### config.mk
export PLATFORM = ihp-sg13g2
export DESIGN_NAME = nonce_result_serializer
export DESIGN_NICKNAME = d
export VERILOG_FILES = /design/src/rtl/nonce_result_serializer.sv
export SDC_FILE = /design/constraint.sdc
export NUM_CORES = 1
export LEC_CHECK = 0
export ABC_AREA = 0
export BUFFER_PORTS_ARGS = -buffer_cell sg13g2_buf_2
export CAP_MARGIN = 20
export CORE_ASPECT_RATIO = 1.4
export CORE_UTILIZATION = 50
export DETAILED_ROUTE_END_ITERATION = 7
export HOLD_SLACK_MARGIN = 0.06
export PLACE_DENSITY = 0.7
export SLEW_MARGIN = 15
export SYNTH_ARGS = -nofsm -noshare
export SYNTH_HDL_FRONTEND = slang
export SYNTH_SLANG_ARGS = --single-unit
export TNS_END_PERCENT = 5
### constraint.sdc
create_clock -name clk -period 2.2 [get_ports clk]
set_input_delay 0.33 -clock clk [delete_from_list [all_inputs] [get_ports clk]]
set_output_delay 0.33 -clock clk [all_outputs]
set_load 0.02 [all_outputs]
### src/rtl/nonce_result_serializer.sv
// Queues nonce_decoder results and streams each one to the host as a byte frame:
// success = tag + 4 nonce bytes (MSB first), failure = tag only.
module nonce_result_serializer #(
  parameter int unsigned FIFO_DEPTH  = 4,
  parameter logic [7:0]  SUCCESS_TAG = 8'h01,
  parameter logic [7:0]  FAIL_TAG    = 8'h00
) (
  input  logic                          clk,
  input  logic                          rst,
  input  logic                          valid_i,
  input  logic                          success_i,
  input  logic [31:0]                   nonce_i,
  input  logic                          newblock_i,
  input  logic                          out_ready_i,
  output logic                          out_valid_o,
  output logic [7:0]                    out_data_o,
  output logic                          out_last_o,
  output logic                          overflow_o,
  output logic [$clog2(FIFO_DEPTH):0]   fifo_count_o
);

  localparam int unsigned PtrW = $clog2(FIFO_DEPTH);
  localparam int unsigned CntW = PtrW + 1;

  typedef enum logic {StIdle, StSend} state_e;

  state_e            state_q, state_d;
  logic [32:0]       mem [FIFO_DEPTH];
  logic [PtrW-1:0]   wr_ptr_q, rd_ptr_q, waddr;
  logic [CntW-1:0]   count_q, count_d;
  logic [32:0]       frame_q;
  logic [2:0]        idx_q;
  logic              overflow_q;
  logic              full, empty, push, pop, xfer, frame_last;

  assign full  = (count_q == CntW'(FIFO_DEPTH));
  assign empty = (count_q == '0);
  // Flush outranks the idle pop so a stale result never starts a frame.
  assign pop   = (state_q == StIdle) && !empty && !newblock_i;
  assign push  = valid_i && (newblock_i || !full || pop);
  assign xfer  = (state_q == StSend) && out_ready_i;
  assign frame_last = frame_q[32] ? (idx_q == 3'd4) : 1'b1;
  assign waddr = newblock_i ? '0 : wr_ptr_q;
  assign count_d = count_q + CntW'(push) - CntW'(pop);

  always_comb begin
    state_d = state_q;
    unique case (state_q)
      StIdle: if (pop) state_d = StSend;
      StSend: if (xfer && frame_last) state_d = StIdle;
      default: state_d = StIdle;
    endcase
  end

  always_ff @(posedge clk) begin
    if (push) mem[waddr] <= {success_i, nonce_i};
  end

  always_ff @(posedge clk) begin
    if (rst) begin
      state_q    <= StIdle;
      wr_ptr_q   <= '0;
      rd_ptr_q   <= '0;
      count_q    <= '0;
      frame_q    <= '0;
      idx_q      <= '0;
      overflow_q <= 1'b0;
    end else begin
      state_q <= state_d;
      if (newblock_i) begin
        rd_ptr_q <= '0;
        wr_ptr_q <= push ? PtrW'(1) : '0;
        count_q  <= push ? CntW'(1) : '0;
      end else begin
        if (push) wr_ptr_q <= wr_ptr_q + PtrW'(1);
        if (pop)  rd_ptr_q <= rd_ptr_q + PtrW'(1);
        count_q <= count_d;
      end
      if (valid_i && !push) overflow_q <= 1'b1;
      if (pop) begin
        frame_q <= mem[rd_ptr_q];
        idx_q   <= '0;
      end else if (xfer && !frame_last) begin
        idx_q <= idx_q + 3'd1;
      end
    end
  end

  always_comb begin
    out_data_o = 8'h00;
    if (state_q == StSend) begin
      case (idx_q)
        3'd0:    out_data_o = frame_q[32] ? SUCCESS_TAG : FAIL_TAG;
        3'd1:    out_data_o = frame_q[31:24];
        3'd2:    out_data_o = frame_q[23:16];
        3'd3:    out_data_o = frame_q[15:8];
        3'd4:    out_data_o = frame_q[7:0];
        default: out_data_o = 8'h00;
      endcase
    end
  end

  assign out_valid_o  = (state_q == StSend);
  assign out_last_o   = (state_q == StSend) && frame_last;
  assign overflow_o   = overflow_q;
  assign fifo_count_o = count_q;

endmodule
After elaboration in Yosys (flattened, before gate mapping)

Memory sizes are Yosys's and may differ from the RTL's. A register that Yosys moved wholly into a read port is not among the register bits.
Cells that the tools add are included.

Word-level logic and storage cells: 53
RAM bits: 132
Register bits after elaboration: 12
Memories kept: 1
Bits of input ports: 38

Memories:

| memory | depth | bits a word | read ports | clocked after memory_dff | wr ports | line | RTL |
|---|---|---|---|---|---|---|---|
| mem    | 4     | 33          | 1          | 1                        | 1        | 28   | `logic [32:0] mem [FIFO_DEPTH];` |

$add $sub $neg: 5
Reductions and logical operators: 20
Muxes and demuxes: 15
Bitwise operators: 1
Equality and inequality tests: 5

Operator list:

| operator                                                               | number |
|---|---|
| 8-bit case mux with 5 select lines                                     | 1 |
| 1-bit logical AND                                                      | 8 |
| 1-bit two-way mux                                                      | 8 |
| 8-bit two-way mux                                                      | 1 |
| 3-bit by 2-bit equality test with 1-bit output (second input constant) | 2 |
| 3-bit equality test (second input constant)                            | 2 |
| 3-bit logical NOT                                                      | 2 |
| 2-bit two-way mux                                                      | 3 |
| 1-bit logical NOT                                                      | 5 |
| 2-bit by 1-bit adder with 2-bit output (second input constant)         | 2 |
| 2-bit OR reduction                                                     | 2 |
| 3-bit by 1-bit adder with 3-bit output                                 | 1 |
| 3-bit by 1-bit adder with 3-bit output (second input constant)         | 1 |
| 3-bit by 1-bit equality test with 1-bit output (second input constant) | 1 |
| 3-bit two-way mux                                                      | 1 |
| 3-bit by 1-bit subtractor with 3-bit output                            | 1 |
| 1-bit logical OR                                                       | 2 |
| 1-bit case mux with 2 select lines                                     | 1 |
| 2-bit nonzero test                                                     | 1 |
| 1-bit NOT                                                              | 1 |

Longest topological paths before layout

Gate-level depths: netlist (run 1).

Depth in word-level cells: 9
Depth in mapped cells: 8

Least setup slack after synthesis (run 1)

Ideal clock, no wire load.

Kind: input to register
Start point: input port newblock_i
End point: memory mem[1][10]
Stages: 8
Library setup time: 0.122 ns
Required time: 2.078 ns
Path slack: 0.962 ns
Arrival: 1.116 ns
Path through: buf_8 nor2_2 and3_1 buf_4 or4_1 buf_8 buf_16 mux2_1

Cells in the longest elaborated chain, start to end: 6
Elaborated cells between the ends (all ways): 8
Those cells by class: mux: 3; reduce/logical: 5

RTL lines:

| what                                    | line | RTL |
|---|---|---|
| start: declaration                      | 13   | `input logic newblock_i,` |
| 1-bit logical NOT                       | 39   | `assign pop = (state_q == StIdle) && !empty && !newblock_i;` |
| 1-bit logical AND                       | 39   |  |
| 1-bit logical OR                        | 40   | `assign push = valid_i && (newblock_i \|\| !full \|\| pop);` |
| 1-bit logical AND                       | 40   |  |
| 1-bit two-way mux                       | 56   | `if (push) mem[waddr] <= {success_i, nonce_i};` |
| 1-bit two-way mux (not written as such) | 56   |  |
| end: declaration                        | 28   |  |

Several ways; a longest one is shown, not always the timed one.

Worst setup path after layout (run 1)

Start point: register idx_q[1]
End point: output port out_data_o[7]

Cells in the longest elaborated chain, start to end: 3
Elaborated cells between the ends (all ways): 7
Those cells by class: eq/ne: 4; mux: 2; reduce/logical: 1

RTL lines:

| what                                              | line | RTL |
|---|---|---|
| start: declaration                                | 32   | `logic [2:0] idx_q;` |
| start signal: assignment                          | 84   | `idx_q <= idx_q + 3'd1;` |
| 3-bit equality test, or another cell as far along | 92   | `case (idx_q)` |
| 8-bit case mux with 5 select lines (*)            | 92   |  |
| 8-bit two-way mux (*)                             | 91   | `if (state_q == StSend) begin` |
| end: declaration                                  | 16   | `output logic [7:0] out_data_o,` |

Every way passes the cells marked *; elsewhere a longest branch is shown, timed or not.

==> results of run 1 <==
-- per-stage QoR --
stage	area (sq um)	util (%)	instances	hold WS, ns
after global placement	16400	56.2	816	0.304
after floorplan	16300	-	759	0.299
after global routing	18000	61.6	880	0.139
final	18000	61.6	880	0.151
after CTS	18000	61.6	880	0.128
after detailed placement	16400	56.2	816	0.291
-- cells by family after synthesis --
| group | count (synthesis) |
|---|---|
| other | 1 |
| buffers and inverters | 54 |
| AO/OA/AOI/OAI | 71 |
| flip-flops | 177 |
| AND/OR/NAND/NOR | 105 |
| multiplexers | 171 |
| XOR/XNOR | 4 |
-- power groups by stage --
stage	sequential (mW)	combinational [mW]	clock [mW]
floorplan	4.94	0.384	0
global placement	4.98	0.455	0
detailed placement	5.00	0.469	0
CTS	4.96	0.475	3.24
global route	4.99	0.523	3.37
finish	4.96	0.477	3.20
-- cell type report --
type / count / area [sq um]
flip-flops and latches: 177 / 8670
clock buffers: 49 / 1500
tie cells: 177 / 1280
inverters: 7 / 38.1
multi-input cells: 351 / 5580
repair buffers: 104 / 862
fillers: 1357 / 11200
clock inverters: 15 / 81.6
-- cell usage after synthesis (2+ instances only) --
library cell	number	area, sq um
a21o_1	33	419
a21oi_1	15	136
a221oi_1	3	43.5
a22oi_1	6	65.1
and2_1	45	408
and3_1	2	25.4
buf_1	15	109
buf_16	3	136
buf_2	9	81.6
buf_4	5	72.6
buf_8	15	354
dfrbpq_1	177	8670
inv_1	7	38.1
mux2_1	138	2500
mux4_1	33	1260
nand2_1	9	65.3
nand2b_1	2	18.1
nand3_1	7	63.5
nand3b_1	3	38.1
nand4_1	3	32.7
nor2_1	10	72.6
nor2_2	2	21.8
nor2b_1	10	90.7
nor4_1	2	21.8
o21ai_1	14	127
or2_1	4	36.3
or3_1	2	25.4
xnor2_1	2	29.0
xor2_1	2	29.0
-- per-layer routing --
layer / up-vias / part of all wire [%] / global-route usage, %
Metal5: - / 0.068 / 0
Metal2: 2348 / 56 / 21.2
Metal1: 2689 / - / -
Metal4: 3 / 2.4 / 0.0103
Metal3: 93 / 41 / 11.4
-- critical path, cell delays in order, from the launching register on --
cell and delay (ns):
dfrbpq_1 0.24, nor2b_1 0.31, a22oi_1 0.16, o21ai_1 0.12, and2_1 0.14, buf_2 0.12
-- worst paths after layout --
check	depth (start not counted)	to	slack [ns]
max reg2reg	6	mem[3][18]	0.64
max	5	out_data_o[7]	0.41
min	2	out_valid_o	0.15
min reg2reg	2	overflow_o	0.30
-- state kept, by name (all words and copies together), names as in the netlist --
register	count
idx_q	3
frame_q	33
out_valid_o	1
mem	132
overflow_o	1
fifo_count_o	3
wr_ptr_q	2
rd_ptr_q	2
==> results.tsv, run 1 <==
metric	value	unit
status	complete, but fails checks	
violations	fanout limit	
numCtsBuffers	49	
synth-xor-area-share	0.386	%
p_sw_share	15.6	%
worst_skew_pair.late_latency	0.37	ns
arrival	1.46	ns
dieHeight	240	um
rr_startpoint	fifo_count_o[0]	
clkPwrFrac	37.1	%
drv_cap	0	
die_w	182	um
sequentialPowerShare	57.4	%
grt_max_degree	17	
drive_above_1_share	12.3	%
area_delta_synth_final	19.7	%
intPower	7.29	mW
holdCritStartpoint	rst	
crit_path_start	idx_q[1]	
drv_fanout	1	
dr_total_vias	5133	
drt_iter0_drc	219	
setup_violations	0	
period_minus_slack	1.79	ns
power.density	479	mW/mm^2
synth_comb_area_leader	multiplexers	
switching_power	1.35	mW
wirelength	25.0	mm
yosysWarnings	1	
finalWeightedCongestion	0.481	
grt_antenna_before_repair	0	
synth_compound_area_share	5.26	%
viasPerCell	5.83	
ys_seq_area_share	57.6	%
syn_inst	583	
drcViolationCount	0	
drt-metal2-wl	14.0	mm
n_antenna_cell	0	
num_rows	53	
cts_tree	done	
max-slew-margin-rel	83.8	%
htreeDepth	5	
cts.hold.buffers_added	0	
finalMaxSlewViolations	0	
grt_use_total	7.88	%
p_comb_share	5.5	%
clockBufferDepth	3	
rsz0062_at_grt	no	
holdCritPathClass	primary input to flop	
cp-start-kind	flop	
port_buffers	51	
cp.required	1.87	ns
hold_viol_final	0	
critPathMaxFanout	8	
p_total	8.64	mW
synth_area	0.0150	sq mm
io_pins	52	
ctsResizeCount	0	
critical_path_class	flop to primary output	
grt_remaining_overflow	0	
ir_worst_vdd	8.03	mV
fmax	560	MHz
wl_per_cell	28.4	um
grt_pass1_wl	39.6	mm
endpoint_kind	primary output	
post-cts-setup-buffers	0	
grt_pass1_vias	5619	
die_area	0.0436	sq mm
dr_wl_metal3	10.4	mm
clockRootBuffer	buf_8	
synth.area.mux_share	25.0	%
final_cell_mix	dfrbpq_1, tiehi, mux2_1, buf_2, buf_1	
setup_slack	0.414	ns
yosys.area_share.simple	6.44	%
synth_cell_types	34	
start_util	51.5	%
cts_sinks	177	
finClkSkew	0.0102	ns
nWellTaps	0	
first_pass_iters	4	
path_clk_slew	0.03	ns
tightest_slew	0.407	ns
p_leak	834	nW
final.period_utilization	81.2	%
synth_seq_cells	177	
dpl.hpwl	18.6	mm
syn_area_per_cell	25.8	sq um
coreArea	0.0292	sq mm
antenna_left	0	
nets	905	
route.metal4.wl	607	um
ys.flop_type	dfrbpq_1	
tns	0	ns
dp_worst_setup_slack	0.480	ns
Note: power is estimated with default switching activity, not from simulation.
==> run 2: changes to the inputs <==
--- a/config.mk
+++ b/config.mk
@@ -5,14 +5,14 @@
 export SDC_FILE = /design/constraint.sdc
 export NUM_CORES = 1
 export LEC_CHECK = 0
-export ABC_AREA = 0
+export ABC_AREA = 1
 export BUFFER_PORTS_ARGS = -buffer_cell sg13g2_buf_2
 export CAP_MARGIN = 20
 export CORE_ASPECT_RATIO = 1.4
 export CORE_UTILIZATION = 50
 export DETAILED_ROUTE_END_ITERATION = 7
 export HOLD_SLACK_MARGIN = 0.06
-export PLACE_DENSITY = 0.7
+export PLACE_DENSITY = 0.73
 export SLEW_MARGIN = 15
 export SYNTH_ARGS = -nofsm -noshare
 export SYNTH_HDL_FRONTEND = slang
==> constraint.sdc (replaced) <==
create_clock -name clk -period 1.5 [get_ports clk]
set_input_delay 0.225 -clock clk [delete_from_list [all_inputs] [get_ports clk]]
set_output_delay 0.225 -clock clk [all_outputs]
set_load 0.02 [all_outputs]
==> run 2 against run 1 <==
  * The flow still finishes with violations (fanout limit)
  * Worst setup slack worse by 0.34 ns
  * Critical path depth is 1 higher
  * Core utilization is 1.0 points higher
  * Area after synthesis is 0.77% higher
  * Sequential share of layout area is 2.0 points lower
  * Via count is 32% higher
  * Die area is 0.64% higher
  * Non-clock buffer count is 62 higher
  * First-iteration DRC count is 41% higher
  * Sequential cell count stayed put
  * Hold slack worse by 0.059 ns
  * Total power is 57% higher
==> results.tsv, run 2 <==
metric	value	unit
critPathMaxFanout	8	
finalMaxSlewViolations	0	
start_util	50.6	%
nWellTaps	0	
drive_above_1_share	12.4	%
synth_common_cells	dfrbpq_1, o21ai_1, nand2_1	
ys.flop_type	dfrbpq_1	
drt_iter0_drc	308	
synth.area.mux_share	4.07	%
rrSetupSlack	0.16	ns
p_leak	807	nW
wirelength	27.4	mm
grt_pass1_vias	6757	
p_comb_share	7.9	%
die_w	182	um
die_area	0.0439	sq mm
fin_area	0.0188	sq mm
reg.largest.list	mem: 132 flops, frame_q: 33 flops	
tns	0	ns
clockBufferDepth	3	
endpoint	out_data_o[3]	
cp_slowest_stage_delay	0.22	ns
grt_remaining_overflow	0	
synth-xor-area-share	0.287	%
drcViolationCount	0	
post-synth-top-count-cell	dfrbpq_1	
holdCritPathClass	primary input to flop	
critical_path_class	flop to primary output	
endpoint_kind	primary output	
path_clk_slew	0.03	ns
synth_area	0.0152	sq mm
io_pins	52	
fmax	703	MHz
clockRootBuffer	buf_8	
rr_startpoint	out_valid_o	
max-slew-margin-rel	91.6	%
reg2reg_depth	10	
cts_sinks	177	
finClkSkew	0.0119	ns
synth_compound_area_share	18.8	%
synth_cell_types	28	
sequentialPowerShare	57.1	%
htreeDepth	5	
dieHeight	241	um
top_register	mem	
final.period_utilization	94.9	%
dr_total_vias	6773	
coreArea	0.0300	sq mm
arrival	1.20	ns
synth_area_leaders	dfrbpq_1, o21ai_1, nand2_1, a21oi_1, mux2_1	
wl_per_cell	22.4	um
drv_cap	0	
status	complete, but fails checks	
r2r-end	mem[2][11]	
switching_power	2.43	mW
setup_violations	0	
ir_worst_vdd	14.6	mV
drv_fanout	1	
synth_top_cell_by_area	dfrbpq_1	
num_rows	54	
synth_seq_cells	177	
tightest_slew	0.212	ns
grt_antenna_before_repair	0	
hold_viol_final	0	
layout_commonest_cell	tiehi	
period_minus_slack	1.42	ns
nets	1250	
clkPwrFrac	35.0	%
p_sw_share	17.9	%
ys_seq_area_share	57.2	%
grt_max_degree	17	
power.density	722	mW/mm^2
viasPerCell	5.53	
violations	fanout limit	
place_area	0.0170	sq mm
worst_skew_pair.late_latency	0.37	ns
rsz0062_at_grt	yes	
crit_path_start	idx_q[1]	
syn_inst	881	
cp.required	1.27	ns
area_delta_synth_final	23.9	%
yosys.area_share.simple	11.3	%
grt_pass1_wl	43.1	mm
grt_use_total	8.48	%
syn_area_per_cell	17.2	sq um
post-route-util	62.7	%
synth_comb_area_leader	compound AO/OA/AOI/OAI gates	
port_buffers	51	
path_cells	inv_2 > nor3_2 > buf_8 > a22oi_1 > a21oi_2 > buf_8	
final_cell_mix	tiehi, dfrbpq_1, o21ai_1, nand2_1	
first_pass_iters	4	
cp_slowest_cell	dfrbpq_2	
antenna_left	0	
holdCritStartpoint	nonce_i[2]	
numCtsBuffers	49	
intPower	11.1	mW
n_antenna_cell	0	
largest_register_ffs	132	
cts_tree	done	
synth_top_cell_area_share	57.2	%
p_total	13.6	mW
finalWeightedCongestion	0.468	
worst_path_most_repeated_cell	buf_8	
cp-start-kind	flop	
yosysWarnings	1	
fillers	1568	
dpl.hpwl	20.1	mm
-- run 2: worst min path at each step --
| stage | depth (start not counted) | to | slack [ns] |
|---|---|---|---|
| floorplan | 2 | mem[3][15] | 0.26 |
| global placement | 2 | mem[3][5] | 0.27 |
| detailed placement | 2 | mem[3][28] | 0.28 |
| CTS | 3 | mem[0][5] | 0.07 |
| global route | 3 | mem[1][2] | 0.07 |
| finish | 3 | mem[2][2] | 0.09 |
-- run 2: power by group through the flow --
stage	logic, mW	clock network, mW	registers, mW
final	1.07	4.75	7.75
after global routing	1.22	4.99	7.82
after CTS	1.06	4.78	7.76
after detailed placement	1.04	0	7.81
after global placement	1.01	0	7.79
after floorplan	0.821	0	7.71
-- run 2: worst max-delay path: cells and delay by family (launching register included) --
family	cells	cell delay, ns
AOI/OAI and AO/OA	2	0.21
DFF	1	0.22
buffers and inverters	3	0.28
and+or+nand+nor	1	0.12
-- run 2: logic make-up after synthesis --
| group | count (synthesis) |
|---|---|
| compound gates | 304 |
| xor+xnor | 3 |
| buf+inv | 147 |
| flops | 177 |
| mux | 34 |
| other cells | 1 |
| simple gates | 215 |
-- run 2: repair_timing --
| action | 4_1_cts | 5_1_grt |
|---|---|---|
| endpoints found under the hold margin | 2 | 0 |
| setup endpoints to repair | 8 | 14 |
| resized for setup | 13 | 12 |
| setup buffers | 3 | 1 |
| hold buffers | 1 | 0 |
| pin swaps | 4 | 4 |
-- run 2: area by class of cell --
class | count | area [sq um] | area share [%]
clock inverters | 15 | 81.6 | 0.435
inverters | 85 | 490 | 2.61
tie cells | 177 | 1280 | 6.84
repair buffers | 166 | 1480 | 7.89
clock buffers | 49 | 1500 | 8.01
multi-input cells | 556 | 5270 | 28.1
flip-flops and latches | 177 | 8670 | 46.2
-- run 2: stage by stage --
stage | std cells | hold slack, ns | setup slack, ns
4_1_cts | 1224 | 0.0749 | 0.00904
3_3_place_gp | 1155 | 0.275 | 0.168
5_1_grt | 1225 | 0.0707 | -0.0135
2_1_floorplan | 1057 | 0.265 | 0.366
6_report | 1225 | 0.0926 | 0.0768
3_5_place_dp | 1156 | 0.279 | 0.0838
-- run 2: metal layers --
layer / up-vias / global-route usage, % / wire length (um)
Metal1: 3616 / - / -
Metal2: 2992 / 22.7 / 15100
Metal3: 165 / 11.9 / 10900
Metal4: 0 / 0.623 / 1410
Metal5: - / 0 / 0
==> run 3: changes to the inputs <==
--- a/config.mk
+++ b/config.mk
@@ -10,9 +10,10 @@
 export CAP_MARGIN = 20
 export CORE_ASPECT_RATIO = 1.4
 export CORE_UTILIZATION = 50
+export CTS_CLUSTER_SIZE = 6
 export DETAILED_ROUTE_END_ITERATION = 7
 export HOLD_SLACK_MARGIN = 0.06
-export PLACE_DENSITY = 0.73
+export PLACE_DENSITY = 0.7
 export SLEW_MARGIN = 15
 export SYNTH_ARGS = -nofsm -noshare
 export SYNTH_HDL_FRONTEND = slang
==> constraint.sdc (replaced) <==
create_clock -name clk -period 1.4 [get_ports clk]
set_input_delay 0.21 -clock clk [delete_from_list [all_inputs] [get_ports clk]]
set_output_delay 0.21 -clock clk [all_outputs]
set_load 0.02 [all_outputs]
==> run 3 against run 2 <==
  * The flow still finishes with violations (fanout limit)
  * Core utilization rose by 0.77 points
  * Highest routed layer is now Metal5
  * Clock power rose by 6.7%
  * Via count fell by 1.1%
  * Clock skew fell by 0.0049 ns
  * Wire length fell by 1.8%
  * Non-clock buffer count rose by 14
  * Sequential share of layout area fell by 0.55 points
  * Cell count rose by 1.1%
  * Critical path type unchanged
  * Global-route usage fell by 0.069 points
==> results.tsv, run 3 (synthesis results as in run 2) <==
metric	value	unit
drcViolationCount	0	
final_cell_mix	tiehi, dfrbpq_1, o21ai_1, nand2_1, inv_1	
io_pins	52	
clkPwrFrac	34.8	%
p_leak	798	nW
area_delta_synth_final	25.4	%
grt_pass1_wl	43.2	mm
stdcell_count	1239	
reg.largest.list	mem: 132 flops, frame_q: 33 flops	
cp-start-kind	flop	
grt_max_degree	17	
n_antenna_cell	0	
viasPerCell	5.41	
coreArea	0.0300	sq mm
top_register	mem	
violations	fanout limit	
rsz0062_at_grt	yes	
arrival	1.19	ns
fmax	716	MHz
finClkSkew	0.00701	ns
place_area	0.0172	sq mm
dp_worst_setup_slack	0.104	ns
num_rows	54	
drt_iter0_drc	289	
antenna_left	0	
dieHeight	241	um
tightest_slew	0.205	ns
cts_sinks	177	
final.period_utilization	99.7	%
dpl.hpwl	20.3	mm
dr_total_vias	6699	
dp.cells	1165	
p_sw_share	17.8	%
grt_remaining_overflow	0	
numCtsBuffers	49	
cp.required	1.19	ns
ir_worst_vdd	15.5	mV
die_area	0.0439	sq mm
finalMaxSlewViolations	0	
grt_antenna_before_repair	0	
first_pass_iters	4	
clockBufferDepth	3	
cts_tree	done	
grt_use_total	8.41	%
intPower	12.0	mW
drv_cap	0	
wirelength	26.9	mm
setup_violations	0	
critical_path_class	flop to primary output	
tns	0	ns
power.density	765	mW/mm^2
holdCritPathClass	primary input to flop	
sequentialPowerShare	57.1	%
p_total	14.5	mW
htreeDepth	5	
dr_wl_metal3	10.6	mm
period_minus_slack	1.40	ns
path_clk_slew	0.03	ns
die_w	182	um
worst_skew_pair.late_latency	0.37	ns
start_util	50.6	%
endpoint_kind	primary output	
setup_slack	0.00366	ns
finalWeightedCongestion	0.461	
drive_above_1_share	13.3	%
layout_commonest_cell	tiehi	
port_buffers	51	
status	complete, but fails checks	
route.metal4.wl	1.04	mm
largest_register_ffs	132	
p_comb_share	8.1	%
drv_fanout	1	
critPathMaxFanout	8	
hold_viol_final	0	
grt_pass1_vias	6920	
nWellTaps	0	
fin_area	0.0190	sq mm
clockRootBuffer	buf_8	
drt-metal2-wl	15.2	mm
nets	1264	
wl_per_cell	21.7	um
max-slew-margin-rel	91.8	%
switching_power	2.59	mW
## run 3: cell types whose count changed in the layout (fill, tap and decap cells not counted), sizes merged
cell,change
buf,+11
dlygate4sd3,+3
## run 3: what timing repair did
action / 4_1_cts / 5_1_grt
endpoints found under the setup margin: 8 / 9
hold endpoints to repair: 2 / 2
pin swaps: 5 / 7
cloned: 0 / 0
hold buffers: 2 / 2
gates resized for setup: 21 / 5
setup buffers: 4 / 2
## run 3: final timing paths
check	slack, ns	depth (start not counted)	from	to
setup / recovery	0.004	6	idx_q[0]	out_data_o[4]
hold reg to reg	0.29	2	mem[2][29]	mem[2][29]
setup reg to reg	0.13	9	fifo_count_o[1]	mem[3][13]
hold / removal	0.08	3	nonce_i[8]	mem[2][8]
## run 3: layout make-up
cell class	count	area [sq um]
clock buffers	49	1500
fillers	1560	11000
inverters	85	497
multi-input cells	556	5270
tie cells	177	1280
clock inverters	15	81.6
flip-flops and latches	177	8680
repair buffers	180	1710
## run 3: power groups by stage
stage,logic (mW),clock network (mW),registers [mW]
6_report,1.18,5.07,8.30
2_1_floorplan,0.880,0,8.26
3_3_place_gp,1.12,0,8.34
4_1_cts,1.18,5.09,8.31
5_1_grt,1.36,5.33,8.37
3_5_place_dp,1.16,0,8.36
## run 3: per-layer routing
metal   global-route usage, %  share of wire (%)
Metal5                      0              0.063
Metal4                  0.235                3.9
Metal3                   12.1                 40
Metal2                   22.5                 57
## run 3: through the flow
stage                     hold slack [ns]  util [%]
after global placement              0.275      57.2
after floorplan                     0.265         -
final                              0.0821      63.4
after detailed placement            0.280      57.2
after global routing               0.0680      63.4
after CTS                          0.0625      63.2
## run 3: worst max-delay path, stage by stage, from the launching register on
cell,delay [ns]
dfrbpq_2,0.24
inv_4,0.05
nor3_2,0.10
buf_8,0.11
a22oi_1,0.06
a21oi_1,0.12
buf_2,0.14
